This run uses the ASAP7 PDK with modified .lib files. The gates' delay, capacitance and power values were changed, so the results differ from those of the original ASAP7. The other PDK files (.lef, .gds, wire RC) are unchanged.

==> src/rtl/apu_reg_writer.sv <==
// APU register writer: turns address/data byte pairs into the $4000-$400F register bank
// and raises a per-channel toggle whenever a channel's trigger register ($4xx3) is written.
module apu_reg_writer #(
  parameter int TIMEOUT = 1000
) (
  input  logic         clk,
  input  logic         reset,
  input  logic [7:0]   in_data,
  input  logic         in_valid,
  output logic         in_ready,
  output logic [127:0] reg_bank,
  output logic [3:0]   reg_change,
  output logic         write_strobe,
  output logic         sync_error
);

  localparam int TW = $clog2(TIMEOUT) + 1;
  localparam logic [TW-1:0] TIMER_LAST = TW'(TIMEOUT - 1);
  localparam logic [TW-1:0] TIMER_MAX  = '1;

  typedef enum logic [1:0] {IDLE, DATA, WRITE} state_t;

  state_t         state_q, state_d;
  logic [3:0]     addr_q, addr_d;
  logic [7:0]     data_q, data_d;
  logic [TW-1:0]  timer_q, timer_d;
  logic [127:0]   bank_q, bank_d;
  logic [3:0]     chg_q, chg_d;
  logic           strobe_q, strobe_d;
  logic           sync_q, sync_d;
  logic           ready_q, ready_d;
  logic           xfer;

  assign xfer = in_valid & ready_q;

  always_comb begin
    state_d  = state_q;
    addr_d   = addr_q;
    data_d   = data_q;
    timer_d  = timer_q;
    bank_d   = bank_q;
    chg_d    = chg_q;
    strobe_d = 1'b0;
    sync_d   = 1'b0;

    case (state_q)
      IDLE: begin
        if (xfer) begin
          if (in_data[7:4] == 4'b1000) begin
            addr_d  = in_data[3:0];
            timer_d = '0;
            state_d = DATA;
          end else begin
            sync_d = 1'b1;
          end
        end
      end
      DATA: begin
        timer_d = (timer_q == TIMER_MAX) ? timer_q : timer_q + TW'(1);
        // A byte landing on the last allowed cycle still wins over the timeout.
        if (xfer) begin
          data_d  = in_data;
          state_d = WRITE;
        end else if (timer_q == TIMER_LAST) begin
          sync_d  = 1'b1;
          state_d = IDLE;
        end
      end
      WRITE: begin
        bank_d[{addr_q, 3'b000} +: 8] = data_q;
        if (addr_q[1:0] == 2'b11) begin
          chg_d[addr_q[3:2]] = ~chg_q[addr_q[3:2]];
        end
        strobe_d = 1'b1;
        state_d  = IDLE;
      end
      default: state_d = IDLE;
    endcase

    ready_d = (state_d != WRITE);
  end

  always_ff @(posedge clk) begin
    if (reset) begin
      state_q  <= IDLE;
      addr_q   <= '0;
      data_q   <= '0;
      timer_q  <= '0;
      bank_q   <= '0;
      chg_q    <= '0;
      strobe_q <= 1'b0;
      sync_q   <= 1'b0;
      ready_q  <= 1'b1;
    end else begin
      state_q  <= state_d;
      addr_q   <= addr_d;
      data_q   <= data_d;
      timer_q  <= timer_d;
      bank_q   <= bank_d;
      chg_q    <= chg_d;
      strobe_q <= strobe_d;
      sync_q   <= sync_d;
      ready_q  <= ready_d;
    end
  end

  assign in_ready     = ready_q;
  assign reg_bank     = bank_q;
  assign reg_change   = chg_q;
  assign write_strobe = strobe_q;
  assign sync_error   = sync_q;

endmodule

==> config.mk <==
export PLATFORM = asap7
export DESIGN_NAME = apu_reg_writer
export DESIGN_NICKNAME = d
export VERILOG_FILES = /design/src/rtl/apu_reg_writer.sv
export SDC_FILE = /design/constraint.sdc
export NUM_CORES = 1
export LEC_CHECK = 0
export BUFFER_PORTS_ARGS = -buffer_cell BUFx2_ASAP7_75t_R
export CAP_MARGIN = 20
export CORE_MARGIN = 0.75
export CORE_UTILIZATION = 51
export CORNER = TC
export DETAILED_ROUTE_END_ITERATION = 6
export GPL_TIMING_DRIVEN = 0
export MAX_ROUTING_LAYER = M5
export PLACE_DENSITY = 0.78
export SYNTH_ARGS = -nofsm -noshare
export SYNTH_HDL_FRONTEND = slang
export SYNTH_SLANG_ARGS = --single-unit
export TC_NLDM_LIB_FILES = /design/modified/asap7sc7p5t_AO_RVT_TT_nldm_211120.lib /design/modified/asap7sc7p5t_INVBUF_RVT_TT_nldm_220122.lib /design/modified/asap7sc7p5t_OA_RVT_TT_nldm_211120.lib /design/modified/asap7sc7p5t_SIMPLE_RVT_TT_nldm_211120.lib /design/modified/asap7sc7p5t_SEQ_RVT_TT_nldm_220123.lib
==> constraint.sdc <==
# times in ps, capacitances in fF
create_clock -name clk -period 220 [get_ports clk]
set_input_delay 44 -clock clk [delete_from_list [all_inputs] [get_ports clk]]
set_output_delay 44 -clock clk [all_outputs]
set_load 1 [all_outputs]
==> asap7_excerpts/config.mk <==
# From asap7/config.mk (excerpt)
# A value set with ?= is a default, which the design's own settings replace.
export DONT_USE_CELLS          = *x1p*_ASAP7* *xp*_ASAP7*
export DONT_USE_CELLS          += SDF* ICG*
export IO_PLACER_H             ?= M4
export IO_PLACER_V             ?= M5
export MIN_ROUTING_LAYER       ?= M2
export MIN_CLK_ROUTING_LAYER   ?= M4
export MAX_ROUTING_LAYER       ?= M7
==> asap7_excerpts/tech.lef <==
# From asap7/lef/asap7_tech_1x_201209.lef (excerpt)
LAYER M2
  TYPE ROUTING ;
  DIRECTION HORIZONTAL ;
  WIDTH 0.018 ;
  PITCH 0.045 0.036 ;
END M2
LAYER M3
  TYPE ROUTING ;
  DIRECTION VERTICAL ;
  PITCH 0.036 ;
  WIDTH 0.018 ;
END M3
LAYER M4
  TYPE ROUTING ;
  DIRECTION HORIZONTAL ;
  PITCH 0.048 ;
  WIDTH 0.024 ;
END M4
LAYER M5
  TYPE ROUTING ;
  DIRECTION VERTICAL ;
  PITCH 0.048 ;
  WIDTH 0.024 ;
END M5
LAYER M6
  TYPE ROUTING ;
  DIRECTION HORIZONTAL ;
  PITCH 0.064 ;
  WIDTH 0.032 ;
END M6
LAYER M7
  TYPE ROUTING ;
  DIRECTION VERTICAL ;
  PITCH 0.064 ;
  WIDTH 0.032 ;
  TYPE ROUTING ;
  DIRECTION VERTICAL ;
END M7
# From asap7/lef/asap7sc7p5t_28_R_1x_220121a.lef (excerpt)
SITE asap7sc7p5t
  CLASS CORE ;
  SIZE 0.054 BY 0.270 ;
END asap7sc7p5t
==> asap7_excerpts/setRC.tcl <==
# From asap7/setRC.tcl (excerpt)
# kohm/um and fF/um, for estimates until the routed wires are extracted.
set_layer_rc -layer M2 -resistance 4.62311E-02 -capacitance 1.84542E-01
set_layer_rc -layer M3 -resistance 3.63251E-02 -capacitance 1.53955E-01
set_layer_rc -layer M4 -resistance 2.03083E-02 -capacitance 1.89434E-01
set_layer_rc -layer M5 -resistance 1.93005E-02 -capacitance 1.71593E-01
set_layer_rc -layer M6 -resistance 1.18619E-02 -capacitance 1.76146E-01
set_layer_rc -layer M7 -resistance 1.25311E-02 -capacitance 1.47030E-01
set_wire_rc -signal -resistance 3.23151E-02 -capacitance 1.73323E-01
set_wire_rc -clock -resistance 5.13971E-02 -capacitance 1.44549E-01
==> asap7_excerpts/modified/cells.lib <==
/* modified .lib (not the original values) */
/* Excerpt of the modified library that the flow read. Cells: for some kinds of gate, the type with
   the most total area after synthesis (run 1). Some cells of the worst setup path after layout (run
   1) are included. Delay tables are given for some arcs of that path, cut to the rows and columns
   near its slews and loads. Further tables are examples, with their first few index points only.
   All files have the units and conditions of the first. Everything else is left out. */
/* /design/modified/asap7sc7p5t_AO_RVT_TT_nldm_211120.lib (modified) */
library (asap7sc7p5t_AO_RVT_TT_nldm_211120) {
  delay_model : table_lookup;
  capacitive_load_unit (1,ff);
  leakage_power_unit : "1pW";
  time_unit : "1ps";
  voltage_unit : "1V";
  input_threshold_pct_fall : 50;
  input_threshold_pct_rise : 50;
  nom_voltage : 0.7;
  output_threshold_pct_fall : 50;
  output_threshold_pct_rise : 50;
  slew_lower_threshold_pct_fall : 10;
  slew_lower_threshold_pct_rise : 10;
  slew_upper_threshold_pct_fall : 90;
  slew_upper_threshold_pct_rise : 90;
  lu_table_template (delay_template_7x7_x1) {
    variable_1 : input_net_transition;
    variable_2 : total_output_net_capacitance;
  }
  cell (AO21x1_ASAP7_75t_R) {
    area : 0.08748;
    leakage_power () {
      value : 282.706;
    }
    pin (Y) {
      direction : output;
      function : "(A1 * A2) + (B)";
      timing () {
        related_pin : "A1";
        timing_sense : positive_unate;
        timing_type : combinational;
        cell_rise (delay_template_7x7_x1) {
          index_1 ("5, 10, 20");
          index_2 ("0.72, 1.44");
          values ( \
            "10.7702, 12.8842", \
            "11.4859, 13.5988", \
            "12.8004, 14.9156" \
          );
        }
      }
    }
    pin (A1) {
      direction : input;
      capacitance : 0.400338;
    }
    pin (A2) {
      direction : input;
      capacitance : 0.410414;
    }
    pin (B) {
      direction : input;
      capacitance : 0.410931;
    }
  }
}
/* /design/modified/asap7sc7p5t_INVBUF_RVT_TT_nldm_220122.lib (modified) */
library (asap7sc7p5t_INVBUF_RVT_TT_nldm_211120) {
  lu_table_template (delay_template_7x7_x1) {
    variable_1 : input_net_transition;
    variable_2 : total_output_net_capacitance;
  }
  cell (BUFx2_ASAP7_75t_R) {
    area : 0.0729;
    leakage_power () {
      value : 199.182;
    }
    pin (Y) {
      direction : output;
      function : "A";
      timing () {
        related_pin : "A";
        timing_sense : positive_unate;
        timing_type : combinational;
        cell_rise (delay_template_7x7_x1) {
          index_1 ("10, 20");
          index_2 ("1.44, 2.88, 5.76, 11.52");
          values ( \
            "15.3399, 18.0009, 22.9885, 32.3096", \
            "17.9882, 20.6672, 25.5434, 34.8623" \
          );
        }
      }
    }
    pin (A) {
      direction : input;
      capacitance : 0.416738;
    }
  }
  cell (BUFx6f_ASAP7_75t_R) {
    area : 0.1458;
    pin (Y) {
      direction : output;
      function : "A";
      timing () {
        related_pin : "A";
        timing_sense : positive_unate;
        timing_type : combinational;
        cell_rise (delay_template_7x7_x1) {
          index_1 ("20, 40");
          index_2 ("5.76, 11.52, 23.04");
          values ( \
            "17.9271, 21.3622, 27.7932", \
            "22.0245, 25.4973, 31.9605" \
          );
        }
      }
    }
    pin (A) {
      direction : input;
      capacitance : 0.938239;
    }
  }
  cell (INVx1_ASAP7_75t_R) {
    area : 0.04374;
    leakage_power () {
      value : 121.246;
    }
    pin (Y) {
      direction : output;
      function : "!A";
      timing () {
        related_pin : "A";
        timing_sense : negative_unate;
        timing_type : combinational;
        cell_rise (delay_template_7x7_x1) {
          index_1 ("5, 10");
          index_2 ("0.72, 1.44");
          values ( \
            "4.28243, 6.10158", \
            "5.3936, 7.20186" \
          );
        }
      }
    }
    pin (A) {
      direction : input;
      capacitance : 0.582732;
    }
  }
}
/* /design/modified/asap7sc7p5t_OA_RVT_TT_nldm_211120.lib (modified) */
library (asap7sc7p5t_OA_RVT_TT_nldm_211120) {
  lu_table_template (delay_template_7x7_x1) {
    variable_1 : input_net_transition;
    variable_2 : total_output_net_capacitance;
  }
  power_lut_template (power_template_7x7_x1) {
    variable_1 : input_transition_time;
    variable_2 : total_output_net_capacitance;
  }
  cell (OA211x2_ASAP7_75t_R) {
    area : 0.11664;
    leakage_power () {
      value : 305.801;
    }
    pin (Y) {
      direction : output;
      function : "(A1 * B * C) + (A2 * B * C)";
      internal_power () {
        related_pin : "C";
        when : "(!A1 * A2 * B)";
        rise_power (power_template_7x7_x1) {
          index_1 ("5, 10");
          index_2 ("1.44, 2.88, 5.76");
          values ( \
            "0.136838, 0.141333, 0.147076", \
            "0.135405, 0.140001, 0.146138" \
          );
        }
      }
    }
    pin (A1) {
      direction : input;
      capacitance : 0.47833;
    }
    pin (A2) {
      direction : input;
      capacitance : 0.50657;
    }
    pin (B) {
      direction : input;
      capacitance : 0.385936;
    }
    pin (C) {
      direction : input;
      capacitance : 0.396365;
    }
  }
  cell (OA21x2_ASAP7_75t_R) {
    area : 0.10206;
    pin (Y) {
      direction : output;
      function : "(A1 * B) + (A2 * B)";
      timing () {
        related_pin : "A1";
        timing_sense : positive_unate;
        timing_type : combinational;
        cell_fall (delay_template_7x7_x1) {
          index_1 ("5, 10");
          index_2 ("1.44, 2.88");
          values ( \
            "21.7118, 24.8845", \
            "22.8563, 26.0202" \
          );
        }
      }
    }
    pin (A1) {
      direction : input;
      capacitance : 0.54359;
    }
    pin (A2) {
      direction : input;
      capacitance : 0.573193;
    }
    pin (B) {
      direction : input;
      capacitance : 0.561201;
    }
  }
}
/* /design/modified/asap7sc7p5t_SIMPLE_RVT_TT_nldm_211120.lib (modified) */
library (asap7sc7p5t_SIMPLE_RVT_TT_nldm_211120) {
  lu_table_template (delay_template_7x7_x1) {
    variable_1 : input_net_transition;
    variable_2 : total_output_net_capacitance;
  }
  power_lut_template (power_template_7x7_x1) {
    variable_1 : input_transition_time;
    variable_2 : total_output_net_capacitance;
  }
  cell (AND2x2_ASAP7_75t_R) {
    area : 0.08748;
    leakage_power () {
      value : 193.224;
    }
    pin (Y) {
      direction : output;
      function : "(A * B)";
    }
    pin (A) {
      direction : input;
      capacitance : 0.434993;
    }
    pin (B) {
      direction : input;
      capacitance : 0.47369;
    }
  }
  cell (AND3x1_ASAP7_75t_R) {
    area : 0.08748;
    pin (Y) {
      direction : output;
      function : "(A * B * C)";
      timing () {
        related_pin : "C";
        timing_sense : positive_unate;
        timing_type : combinational;
        cell_rise (delay_template_7x7_x1) {
          index_1 ("10, 20");
          index_2 ("1.44, 2.88, 5.76");
          values ( \
            "23.5424, 28.9698, 38.8938", \
            "25.0054, 30.4196, 40.3383" \
          );
        }
      }
    }
    pin (A) {
      direction : input;
      capacitance : 0.53078;
    }
    pin (B) {
      direction : input;
      capacitance : 0.497714;
    }
    pin (C) {
      direction : input;
      capacitance : 0.497061;
    }
  }
  cell (NAND2x1_ASAP7_75t_R) {
    area : 0.08748;
    leakage_power () {
      value : 128.642;
    }
    pin (Y) {
      direction : output;
      function : "(!A) + (!B)";
      timing () {
        related_pin : "A";
        timing_sense : negative_unate;
        timing_type : combinational;
        cell_rise (delay_template_7x7_x1) {
          index_1 ("5, 10");
          index_2 ("0.72, 1.44");
          values ( \
            "6.33003, 8.13819", \
            "7.37642, 9.24394" \
          );
        }
      }
      internal_power () {
        related_pin : "B";
        rise_power (power_template_7x7_x1) {
          index_1 ("5, 10, 20");
          index_2 ("0.72, 1.44, 2.88");
          values ( \
            "0.137665, 0.143142, 0.147577", \
            "0.13225, 0.13654, 0.141503", \
            "0.126892, 0.130156, 0.135102" \
          );
        }
      }
    }
    pin (A) {
      direction : input;
      capacitance : 0.712932;
    }
    pin (B) {
      direction : input;
      capacitance : 0.713038;
    }
  }
  cell (NOR2x1_ASAP7_75t_R) {
    area : 0.08748;
    leakage_power () {
      value : 180.538;
    }
    pin (Y) {
      direction : output;
      function : "(!A * !B)";
      timing () {
        related_pin : "B";
        timing_sense : negative_unate;
        timing_type : combinational;
        cell_fall (delay_template_7x7_x1) {
          index_1 ("10, 20");
          index_2 ("2.88, 5.76, 11.52");
          values ( \
            "11.6758, 18.3029, 31.6193", \
            "14.1056, 20.8023, 34.0934" \
          );
        }
      }
    }
    pin (A) {
      direction : input;
      capacitance : 1.00136;
    }
    pin (B) {
      direction : input;
      capacitance : 1.01718;
    }
  }
  cell (OR3x1_ASAP7_75t_R) {
    area : 0.08748;
    leakage_power () {
      value : 211.403;
    }
    pin (Y) {
      direction : output;
      function : "(A) + (B) + (C)";
      timing () {
        related_pin : "A";
        timing_sense : positive_unate;
        timing_type : combinational;
        cell_rise (delay_template_7x7_x1) {
          index_1 ("5, 10, 20");
          index_2 ("0.72, 1.44");
          values ( \
            "9.84548, 12.1101", \
            "11.0855, 13.3458", \
            "13.213, 15.4788" \
          );
        }
      }
    }
    pin (A) {
      direction : input;
      capacitance : 0.550103;
    }
    pin (B) {
      direction : input;
      capacitance : 0.514348;
    }
    pin (C) {
      direction : input;
      capacitance : 0.514614;
    }
  }
  cell (XNOR2x2_ASAP7_75t_R) {
    area : 0.16038;
    leakage_power () {
      value : 494.362;
    }
    pin (Y) {
      direction : output;
      function : "(A * B) + (!A * !B)";
      timing () {
        related_pin : "A";
        timing_sense : positive_unate;
        timing_type : combinational;
        when : "B";
        cell_rise (delay_template_7x7_x1) {
          index_1 ("5, 10, 20");
          index_2 ("1.44, 2.88, 5.76");
          values ( \
            "14.5237, 16.9748, 21.184", \
            "15.2894, 17.7402, 21.9503", \
            "16.7805, 19.2231, 23.4176" \
          );
        }
      }
    }
    pin (A) {
      direction : input;
      capacitance : 0.81703;
    }
    pin (B) {
      direction : input;
      capacitance : 0.789892;
    }
  }
}
/* /design/modified/asap7sc7p5t_SEQ_RVT_TT_nldm_220123.lib (modified) */
library (asap7sc7p5t_SEQ_RVT_TT_nldm_220123) {
  lu_table_template (delay_template_7x7) {
    variable_1 : input_net_transition;
    variable_2 : total_output_net_capacitance;
  }
  power_lut_template (passive_power_template_7x1) {
    variable_1 : input_transition_time;
  }
  cell (DFFHQNx1_ASAP7_75t_R) {
    area : 0.2916;
    leakage_power () {
      value : 333.119;
    }
    pin (QN) {
      direction : output;
      function : "IQN";
      timing () {
        related_pin : "CLK";
        timing_sense : non_unate;
        timing_type : rising_edge;
        cell_rise (delay_template_7x7) {
          index_1 ("10, 20, 40");
          index_2 ("0.72, 1.44");
          values ( \
            "47.153, 51.885", \
            "50.3135, 55.0469", \
            "55.5523, 60.2878" \
          );
        }
      }
    }
    pin (CLK) {
      direction : input;
      capacitance : 0.327568;
      internal_power () {
        when : "(!D * !QN)";
        fall_power (passive_power_template_7x1) {
          index_1 ("5, 10");
          values ( \
            "0.332825, 0.330835" \
          );
        }
      }
    }
    pin (D) {
      direction : input;
      capacitance : 0.385587;
    }
    ff (IQN,IQNN) {
      clocked_on : "CLK";
      next_state : "!D";
    }
  }
}
The following results are with the modified .lib, not the original.
The excerpt's cells in the synthesized netlist (run 1)
- cells by type (cell type ; number ; area (um2)):
    DFFHQNx1 ; 160 ; 46.656
    OA211x2 ; 123 ; 14.347
    NAND2x1 ; 108 ; 9.448
    INVx1 ; 161 ; 7.042
    BUFx2 ; 54 ; 3.937
    AO21x1 ; 36 ; 3.149
    OR3x1 ; 25 ; 2.187
    NOR2x1 ; 21 ; 1.837
    OA21x2 ; 18 ; 1.837
    AND2x2 ; 15 ; 1.312
    AND3x1 ; 12 ; 1.050
    XNOR2x2 ; 5 ; 0.802
    BUFx6f ; 3 ; 0.437
    types not in the excerpt (14) ; 72 ; 7.961
    all cells ; 813 ; 102.002

Slew, load and delay along the final worst setup path (run 1)
Loads are pin plus wire capacitance. Wire resistance can move a delay away from a plain table lookup.
- path kind: register to register
- clock arrival at the launching flip-flop: 60.1 ps
- arc by arc (cell type ; timing arc ; edges ; input wire delay (ps) ; input transition (ps) ; load (fF) ; cell delay (ps)):
    DFFHQNx1 ; CLK -> QN ; rise -> rise ; 0.0 ; 10.5 ; 0.43 ; 45.4
    BUFx2 ; A -> Y ; rise -> rise ; 0.0 ; 14.4 ; 4.95 ; 22.5
    AND2x2 ; B -> Y ; rise -> rise ; 0.2 ; 21.5 ; 2.70 ; 23.1
    AND3x1 ; C -> Y ; rise -> rise ; 0.2 ; 14.8 ; 2.87 ; 29.5
    BUFx6f ; A -> Y ; rise -> rise ; 0.3 ; 26.7 ; 11.54 ; 22.2
    NOR2x1 ; B -> Y ; rise -> fall ; 0.9 ; 18.3 ; 6.97 ; 22.6
    AND2x2 ; A -> Y ; fall -> fall ; 0.5 ; 40.0 ; 0.60 ; 25.4
    OA21x2 ; A1 -> Y ; fall -> fall ; 0.0 ; 6.9 ; 0.44 ; 19.9
- arrival: 272.7 ps
- data required time: 276.0 ps
- slack: 3.3 ps

The following results are with the modified .lib, not the original.
==> summary.txt, run 1 <==
Run status
  – Status: completed

Setup path
  – Most used cell along the critical path: AND2x2
  – Kind of cell adding the most delay to the critical path: simple AND/OR/NAND/NOR gates
  – Startpoint Class: flip-flop
  – Worst path required time: 276 ps
  – Crit-path cells: BUFx2, AND2x2, AND3x1, BUFx6f, NOR2x1, AND2x2, OA21x2
  – CP bufs+invs: 2
  – Critical path arrival: 273 ps
  – CP Max Fanout: 10
  – Worst Setup End Kind: flip-flop
  – Critical path class: reg2reg
  – CP max stage cell: DFFHQNx1
  – Delay of the slowest critical-path stage: 45 ps

Drt
  – Routed via count: 7582
  – WL/cell: 2.07 um
  – Drt drc: 0
  – Final WL: 2.28 mm
  – M2 WL: 885 um
  – Final ANT Viol Nets: 0
  – M4 WL: 205 um
  – 1st-iter DRT viols: 251
  – Routed vias/inst: 6.91
  – Pre-Repair DR Iteration Count: 4
  – M3 Wirelength: 1.11 mm

Timing
  – Rel. slew slack: 0.791
  – Post-layout minimum cycle time: 217 ps
  – Setup TNS: 0 ps
  – Hold violation count in the final report: 0
  – PnR worst setup slack: 3.30 ps
  – Max Slew Vio Count: 0
  – Fin crit share: 0.985
  – Finish-stage setup viols: 0
  – Worst-margin pin slew: 66.9 ps
  – RSZ-0062 raised after global routing: yes
  – Peak Freq: 4610 MHz
  – Skew final: 4.67 ps

CTS
  – Clock-pin slew on the worst setup and hold paths: 11 ps
  – Clock sinks: 160
  – Clock latency on the worst-skew pair: 62 ps
  – Total CTS buffers: 17
  – CTS tree: done
  – Root buffer cell: BUFx4
  – CTS Buffer Depth: 2
  – H-tree depth: 4

Floorplan
  – Row cnt: 52
  – Die width: 15.6 um
  – Die H: 15.6 um
  – Core Area: 198 um2
  – Die area: 245 um2
  – Initial Utilization: 0.515
  – Total I/O pin count: 146

Run
  – Maxcap violations: 0

GRT
  – Total grt overflow: 0
  – First-pass GRT wire length: 3.50 mm
  – Largest net degree at the start of global routing: 19
  – Total global-route track usage: 0.147
  – Number of global-route vias before repair: 6923

Placement
  – Placed cell area: 116 um2
  – Placer Congestion: 0.630
  – IO buf count: 145
  – HPWL after DPL: 1.68 mm
  – Post-place setup slack: -20.1 ps

Logic synthesis
  – Synth unique cells: 27
  – Syn_nets: 824
  – Seq/Total Area, Yosys: 0.457
  – Average cell area after synthesis: 0.125 um2
  – Synthesized flop and latch total: 160
  – Gate Count Post-Synth: 813
  – Post-Syn Area: 102 um2
  – Ys Warns: 1

Power
  – Power, Total: 1.09 mW
  – Max VDD drop: 3900 uV
  – Cell Pwr Density: 8880 mW/mm2
  – Static leakage: 224 nW

Finish
  – Finished Cell Area: 122 um2
  – Share of cells above drive strength 1: 0.435
  – Area Growth Syn to Fin: 20.0%
  – Fillers: 1051
  – Fin util: 0.618
  – Most frequent cells in the layout: BUFx2 (188), DFFHQNx1 (160), INVx1 (159), OA211x2 (123), NAND2x1 (107)
  – Antenna Cells: 0
  – Number of nets in the layout: 992
  – Commonest non-fill, non-tap cell in the layout: BUFx2

Min path
  – Hold Path Class: in2reg
-- synth_stat cells --
library cell | n | area share
AO32x1 | 1 | 0.0011
AOI21x1 | 11 | 0.013
OR3x2 | 2 | 0.0020
OR4x1 | 17 | 0.017
OA21x2 | 18 | 0.018
OR2x2 | 9 | 0.0077
NOR2x1 | 21 | 0.018
AOI211x1 | 2 | 0.0034
OR3x1 | 25 | 0.021
BUFx6f | 3 | 0.0043
XNOR2x2 | 5 | 0.0079
OAI21x1 | 2 | 0.0023
DFFHQNx1 | 160 | 0.46
OA211x2 | 123 | 0.14
OA33x2 | 4 | 0.0057
AND2x2 | 15 | 0.013
BUFx2 | 54 | 0.039
OR5x1 | 3 | 0.0034
OR2x4 | 1 | 0.0011
NAND2x1 | 108 | 0.093
INVx1 | 161 | 0.069
BUFx3 | 5 | 0.0043
AND3x1 | 12 | 0.010
NOR2x2 | 4 | 0.0057
AO21x1 | 36 | 0.031
AND4x1 | 10 | 0.010
NOR3x1 | 1 | 0.0016
-- cell families (layout without fill, tap and decap cells) --
| kind of cell | count (synthesis) | count (layout) | synth area share |
|---|---|---|---|
| flops | 160 | 160 | 0.457 |
| buf+inv | 223 | 404 | 0.116 |
| compound gates | 197 | 197 | 0.215 |
| xor+xnor | 5 | 5 | 0.00786 |
| simple gates | 228 | 228 | 0.204 |
-- cell type report --
class | instances | area (um2) | share of cell area
inverter | 161 | 7.09 | 0.0579
tap | 104 | 3.03 | 0.0248
multi-input combinational | 430 | 43.7 | 0.357
timing repair buffer | 157 | 11.7 | 0.0954
clock inverter | 10 | 0.773 | 0.00631
sequential | 160 | 46.7 | 0.381
buffer | 54 | 4.39 | 0.0359
clock buffer | 22 | 5.06 | 0.0413
-- registers in the layout (all words and copies together) (netlist names) --
register	flops
write_strobe	1
timer_q	11
sync_error	1
addr_q	4
in_ready	1
data_q	8
reg_bank	128
state_q	2
reg_change	4
-- path summary, 6_finish.rpt --
check                                               start  cells past startpoint                   endpoint  slack [ps]
worst min-delay path                           in_data[0]                      2     addr_q[0]$_SDFFE_PP0P_          13
worst min register to register  reg_bank[33]$_SDFFE_PP0P_                      1  reg_bank[33]$_SDFFE_PP0P_          48
worst max register to register     addr_q[1]$_SDFFE_PP0P_                      7  reg_bank[18]$_SDFFE_PP0P_           3
worst max-delay path               addr_q[1]$_SDFFE_PP0P_                      7  reg_bank[18]$_SDFFE_PP0P_           3
-- per-stage QoR --
step,hold WS (ps),cells
3_5_place_dp,47.3,1062
5_1_grt,9.97,1098
4_1_cts,10.9,1101
3_3_place_gp,47.3,1062
2_1_floorplan,45.7,813
6_report,12.7,1098
-- routing by layer --
layer	vias to the layer above	share of wire	global-route usage
M2	3996	0.39	0.262
M7	-	0	-
M3	485	0.49	0.225
M4	99	0.090	0.0325
M5	0	0.033	0.0308
M1	3002	-	-
M6	0	0	-
-- power breakdown --
part	switching [mW]	total [mW]	internal [mW]	leakage, nW
clock network	0.272	0.538	0.266	13.3
registers	0.000879	0.508	0.507	50.7
logic	0.0317	0.0410	0.00909	160
total	0.305	1.09	0.782	224
-- what timing repair did --
action,4_1_cts,5_1_grt
cloned,0,0
gates resized for setup,8,9
pin swaps,3,0
setup buffers,11,1
hold buffers,0,0
setup endpoints to repair,82,39
No activity file was read; power rests on OpenSTA's default activity.
==> run 2: changes to the inputs <==
- clock period: 220 -> 180 ps (I/O delays scaled with it)
The following results are with the modified .lib, not the original.
==> run 2 against run 1 <==
  * The flow now finishes with violations (negative setup slack)
  * Routed wire length rose by 13%
  * Non-clock buffer count rose by 86
  * Hold slack got worse by 7.7 ps
  * Final cell count is 7.9% higher
  * Core utilization grew 8.4 points
  * Critical path depth unchanged
  * Sequential cell count unchanged
  * Sequential power increased by 22%
  * Clock-buffer cell count rose by 3
  * Critical endpoint is now reg_bank[89]$_SDFFE_PP0P_
==> summary.txt, run 2 (same netlist as run 1, synthesis figures left out) <==
Run status
  – Status: finished, violations left
  – Failing checks: negative setup slack

Setup path
  – Startpoint Class: flip-flop
  – R2R setup slack: -26 ps (-30 ps)
  – Worst path required time: 228 ps (-49 ps)
  – CP max stage cell: DFFHQNx1
  – Critical path arrival: 254 ps (-19 ps)
  – FF-to-FF Start: addr_q[0]$_SDFFE_PP0P_
  – Critical path class: reg2reg
  – CP Max Fanout: 6 (-4)
  – Most used cell along the critical path: BUFx6f
  – Cells on worst reg2reg path: 7 (unchanged)
  – R2R Path End: reg_bank[89]$_SDFFE_PP0P_
  – Crit-path cells: BUFx6f, BUFx6f, OR4x1, BUFx6f, BUFx12f, NAND2x1, OA211x2
  – Delay of the slowest critical-path stage: 62 ps (+17 ps)
  – Worst Setup End Kind: flip-flop

Finish
  – Most frequent cells in the layout: DFFHQNx1 (160), INVx1 (156), BUFx2 (156), OA211x2 (123), NAND2x1 (79)
  – Max reg flops: 128 (unchanged)
  – Finished Cell Area: 139 um2 (+14%)
  – Antenna Cells: 0 (unchanged)
  – Commonest non-fill, non-tap cell in the layout: DFFHQNx1
  – Share of cells above drive strength 1: 0.521 (+0.0862)
  – Number of nets in the layout: 1081 (+9.0%)
  – Area Growth Syn to Fin: 36.3%

Floorplan
  – Initial Utilization: 0.515 (unchanged)
  – Die area: 245 um2 (unchanged)
  – Total I/O pin count: 146 (unchanged)
  – Core Area: 198 um2 (unchanged)
  – Die width: 15.6 um (unchanged)
  – Die H: 15.6 um (unchanged)
  – Row cnt: 52 (unchanged)

Min path
  – Hold Path Class: in2reg
  – Cell depth of the worst hold path: 2 (unchanged)
  – Hold_sp: in_data[0]
  – Hold Path End: addr_q[0]$_SDFFE_PP0P_

Placement
  – Post-place setup slack: -55.4 ps (-35.2 ps)
  – Placer Congestion: 0.625 (-0.89%)
  – Placed cell area: 119 um2 (+3.1%)
  – HPWL after DPL: 1.69 mm (+0.90%)
  – IO buf count: 145 (unchanged)

Power
  – Cell Pwr Density: 9400 mW/mm2 (+5.9%)
  – Static leakage: 288 nW (+29%)
  – Power, Total: 1.31 mW (+20%)
  – Internal Pwr Total: 0.956 mW (+22%)
  – Max VDD drop: 4420 uV (+13%)
  – Switching share of power: 0.269 (-0.0118)
  – Comb power frac: 0.049 (+0.011)
  – Sequential power share: 0.475 (+0.008)
  – Switch Pwr: 0.351 mW (+15%)
  – Clk pwr share: 0.476 (-0.019)

Drt
  – M4 WL: 275 um (+34%)
  – Drt drc: 0 (unchanged)
  – 1st-iter DRT viols: 167 (-33%)
  – Final ANT Viol Nets: 0 (unchanged)
  – Final WL: 2.58 mm (+13%)
  – Routed via count: 8328 (+9.8%)
  – Routed vias/inst: 7.03 (+1.8%)
  – Pre-Repair DR Iteration Count: 3 (-1)
  – M3 Wirelength: 1.27 mm (+15%)
  – WL/cell: 2.17 um (+4.9%)
  – M2 WL: 944 um (+6.7%)

GRT
  – Total global-route track usage: 0.162 (+0.0148)
  – Total grt overflow: 0 (unchanged)
  – Number of global-route vias before repair: 7401 (+6.9%)
  – Largest net degree at the start of global routing: 17 (-2)
  – First-pass GRT wire length: 3.83 mm (+9.2%)

CTS
  – CTS Buffer Depth: 2 (unchanged)
  – Total CTS buffers: 17 (unchanged)
  – Clock latency on the worst-skew pair: 61 ps (about the same)
  – CTS tree: done
  – Cts hold-fix bufs: 0 (unchanged)
  – Root buffer cell: BUFx4
  – Clock sinks: 160 (unchanged)
  – H-tree depth: 4 (unchanged)
  – Clock-pin slew on the worst setup and hold paths: 11 ps (about the same)

Timing
  – Post-layout minimum cycle time: 206 ps (-10.3 ps)
  – Hold violation count in the final report: 0 (unchanged)
  – Skew final: 4.39 ps (-0.281 ps)
  – Fin crit share: 1.15 (+0.162)
  – Hold Slack: 5.00 ps (-7.73 ps)
  – PnR worst setup slack: -26.4 ps (-29.7 ps)
  – Finish-stage setup viols: 138 (+138)
  – RSZ-0062 raised after global routing: yes
  – Worst-margin pin slew: 94.5 ps (+27.6 ps)
  – Peak Freq: 4840 MHz (+5.0%)
  – Max Slew Vio Count: 0 (unchanged)
  – Rel. slew slack: 0.705 (-0.0863)

Run
  – Maxcap violations: 0 (unchanged)
[run 2: changes by cell type in the layout (fill, tap and decap cells not counted), moves of 6 or more]
cell and change:
BUFx12f +13, NAND2x1 -28, BUFx3 +44, BUFx6f +57, BUFx4f +6, BUFx2 -32, AND2x2 -7, AND2x4 +7
NOR2x2 +8, NAND2x2 +29, NOR2x1 -6
[run 2: timing repair]
item	in CTS	in global routing
setup buffers	64	18
cloned	14	2
pin swaps	52	67
endpoints found under the setup margin	148	158
gates resized for setup	70	64
[run 2: how the worst max path moves through the flow]
stage | cells past startpoint | end | startpoint
2_1_floorplan | 6 | timer_q[6]$_SDFFE_PP0P_ | timer_q[2]$_SDFFE_PP0P_
3_3_place_gp | 6 | timer_q[8]$_SDFFE_PP0P_ | timer_q[2]$_SDFFE_PP0P_
3_5_place_dp | 6 | timer_q[7]$_SDFFE_PP0P_ | timer_q[2]$_SDFFE_PP0P_
4_1_cts | 7 | timer_q[3]$_SDFFE_PP0P_ | timer_q[0]$_SDFFE_PP0P_
5_1_grt | 6 | reg_bank[65]$_SDFFE_PP0P_ | addr_q[0]$_SDFFE_PP0P_
6_report | 7 | reg_bank[89]$_SDFFE_PP0P_ | addr_q[0]$_SDFFE_PP0P_
[run 2: final cells by class]
class | count | area (um2)
plain buffers | 58 | 7.48
clock buffers | 25 | 5.21
clock inverters | 5 | 0.321
fillers | 916 | 58.8
inverters | 161 | 7.23
multi-input cells | 433 | 46.7
flip-flops and latches | 160 | 46.7
well taps | 104 | 3.03
repair buffers | 239 | 22.4
[run 2: per-stage QoR]
stage / util / instances / TNS, ps
floorplan: - / 813 / -1231
global placement: 0.603 / 1062 / -3127
detailed placement: 0.603 / 1062 / -3138
CTS: 0.683 / 1169 / -1778
global route: 0.703 / 1185 / -2612
finish: 0.703 / 1185 / -2258
[run 2: routing by layer]
layer,global-route usage,share of wire,vias to the layer above
M7,-,0,-
M4,0.0315,0.11,110
M5,0.0325,0.033,0
M2,0.289,0.37,4435
M1,-,-,3181
M3,0.251,0.49,602
M6,-,0,0
[run 2: critical path: cells and delay by family (launching register included)]
| family | cells | cell delay [ps] |
|---|---|---|
| AND/OR/NAND/NOR | 2 | 32 |
| flip-flops | 1 | 62 |
| buffers and inverters | 4 | 73 |
| AO/OA/AOI/OAI | 1 | 23 |
[run 2: power by group through the flow]
| stage | logic [mW] | clock network, mW | registers, mW |
|---|---|---|---|
| finish | 0.0642 | 0.622 | 0.621 |
| global route | 0.0665 | 0.655 | 0.620 |
| CTS | 0.0621 | 0.622 | 0.622 |
| detailed placement | 0.0523 | 0 | 0.636 |
| global placement | 0.0522 | 0 | 0.636 |
| floorplan | 0.0376 | 0 | 0.635 |
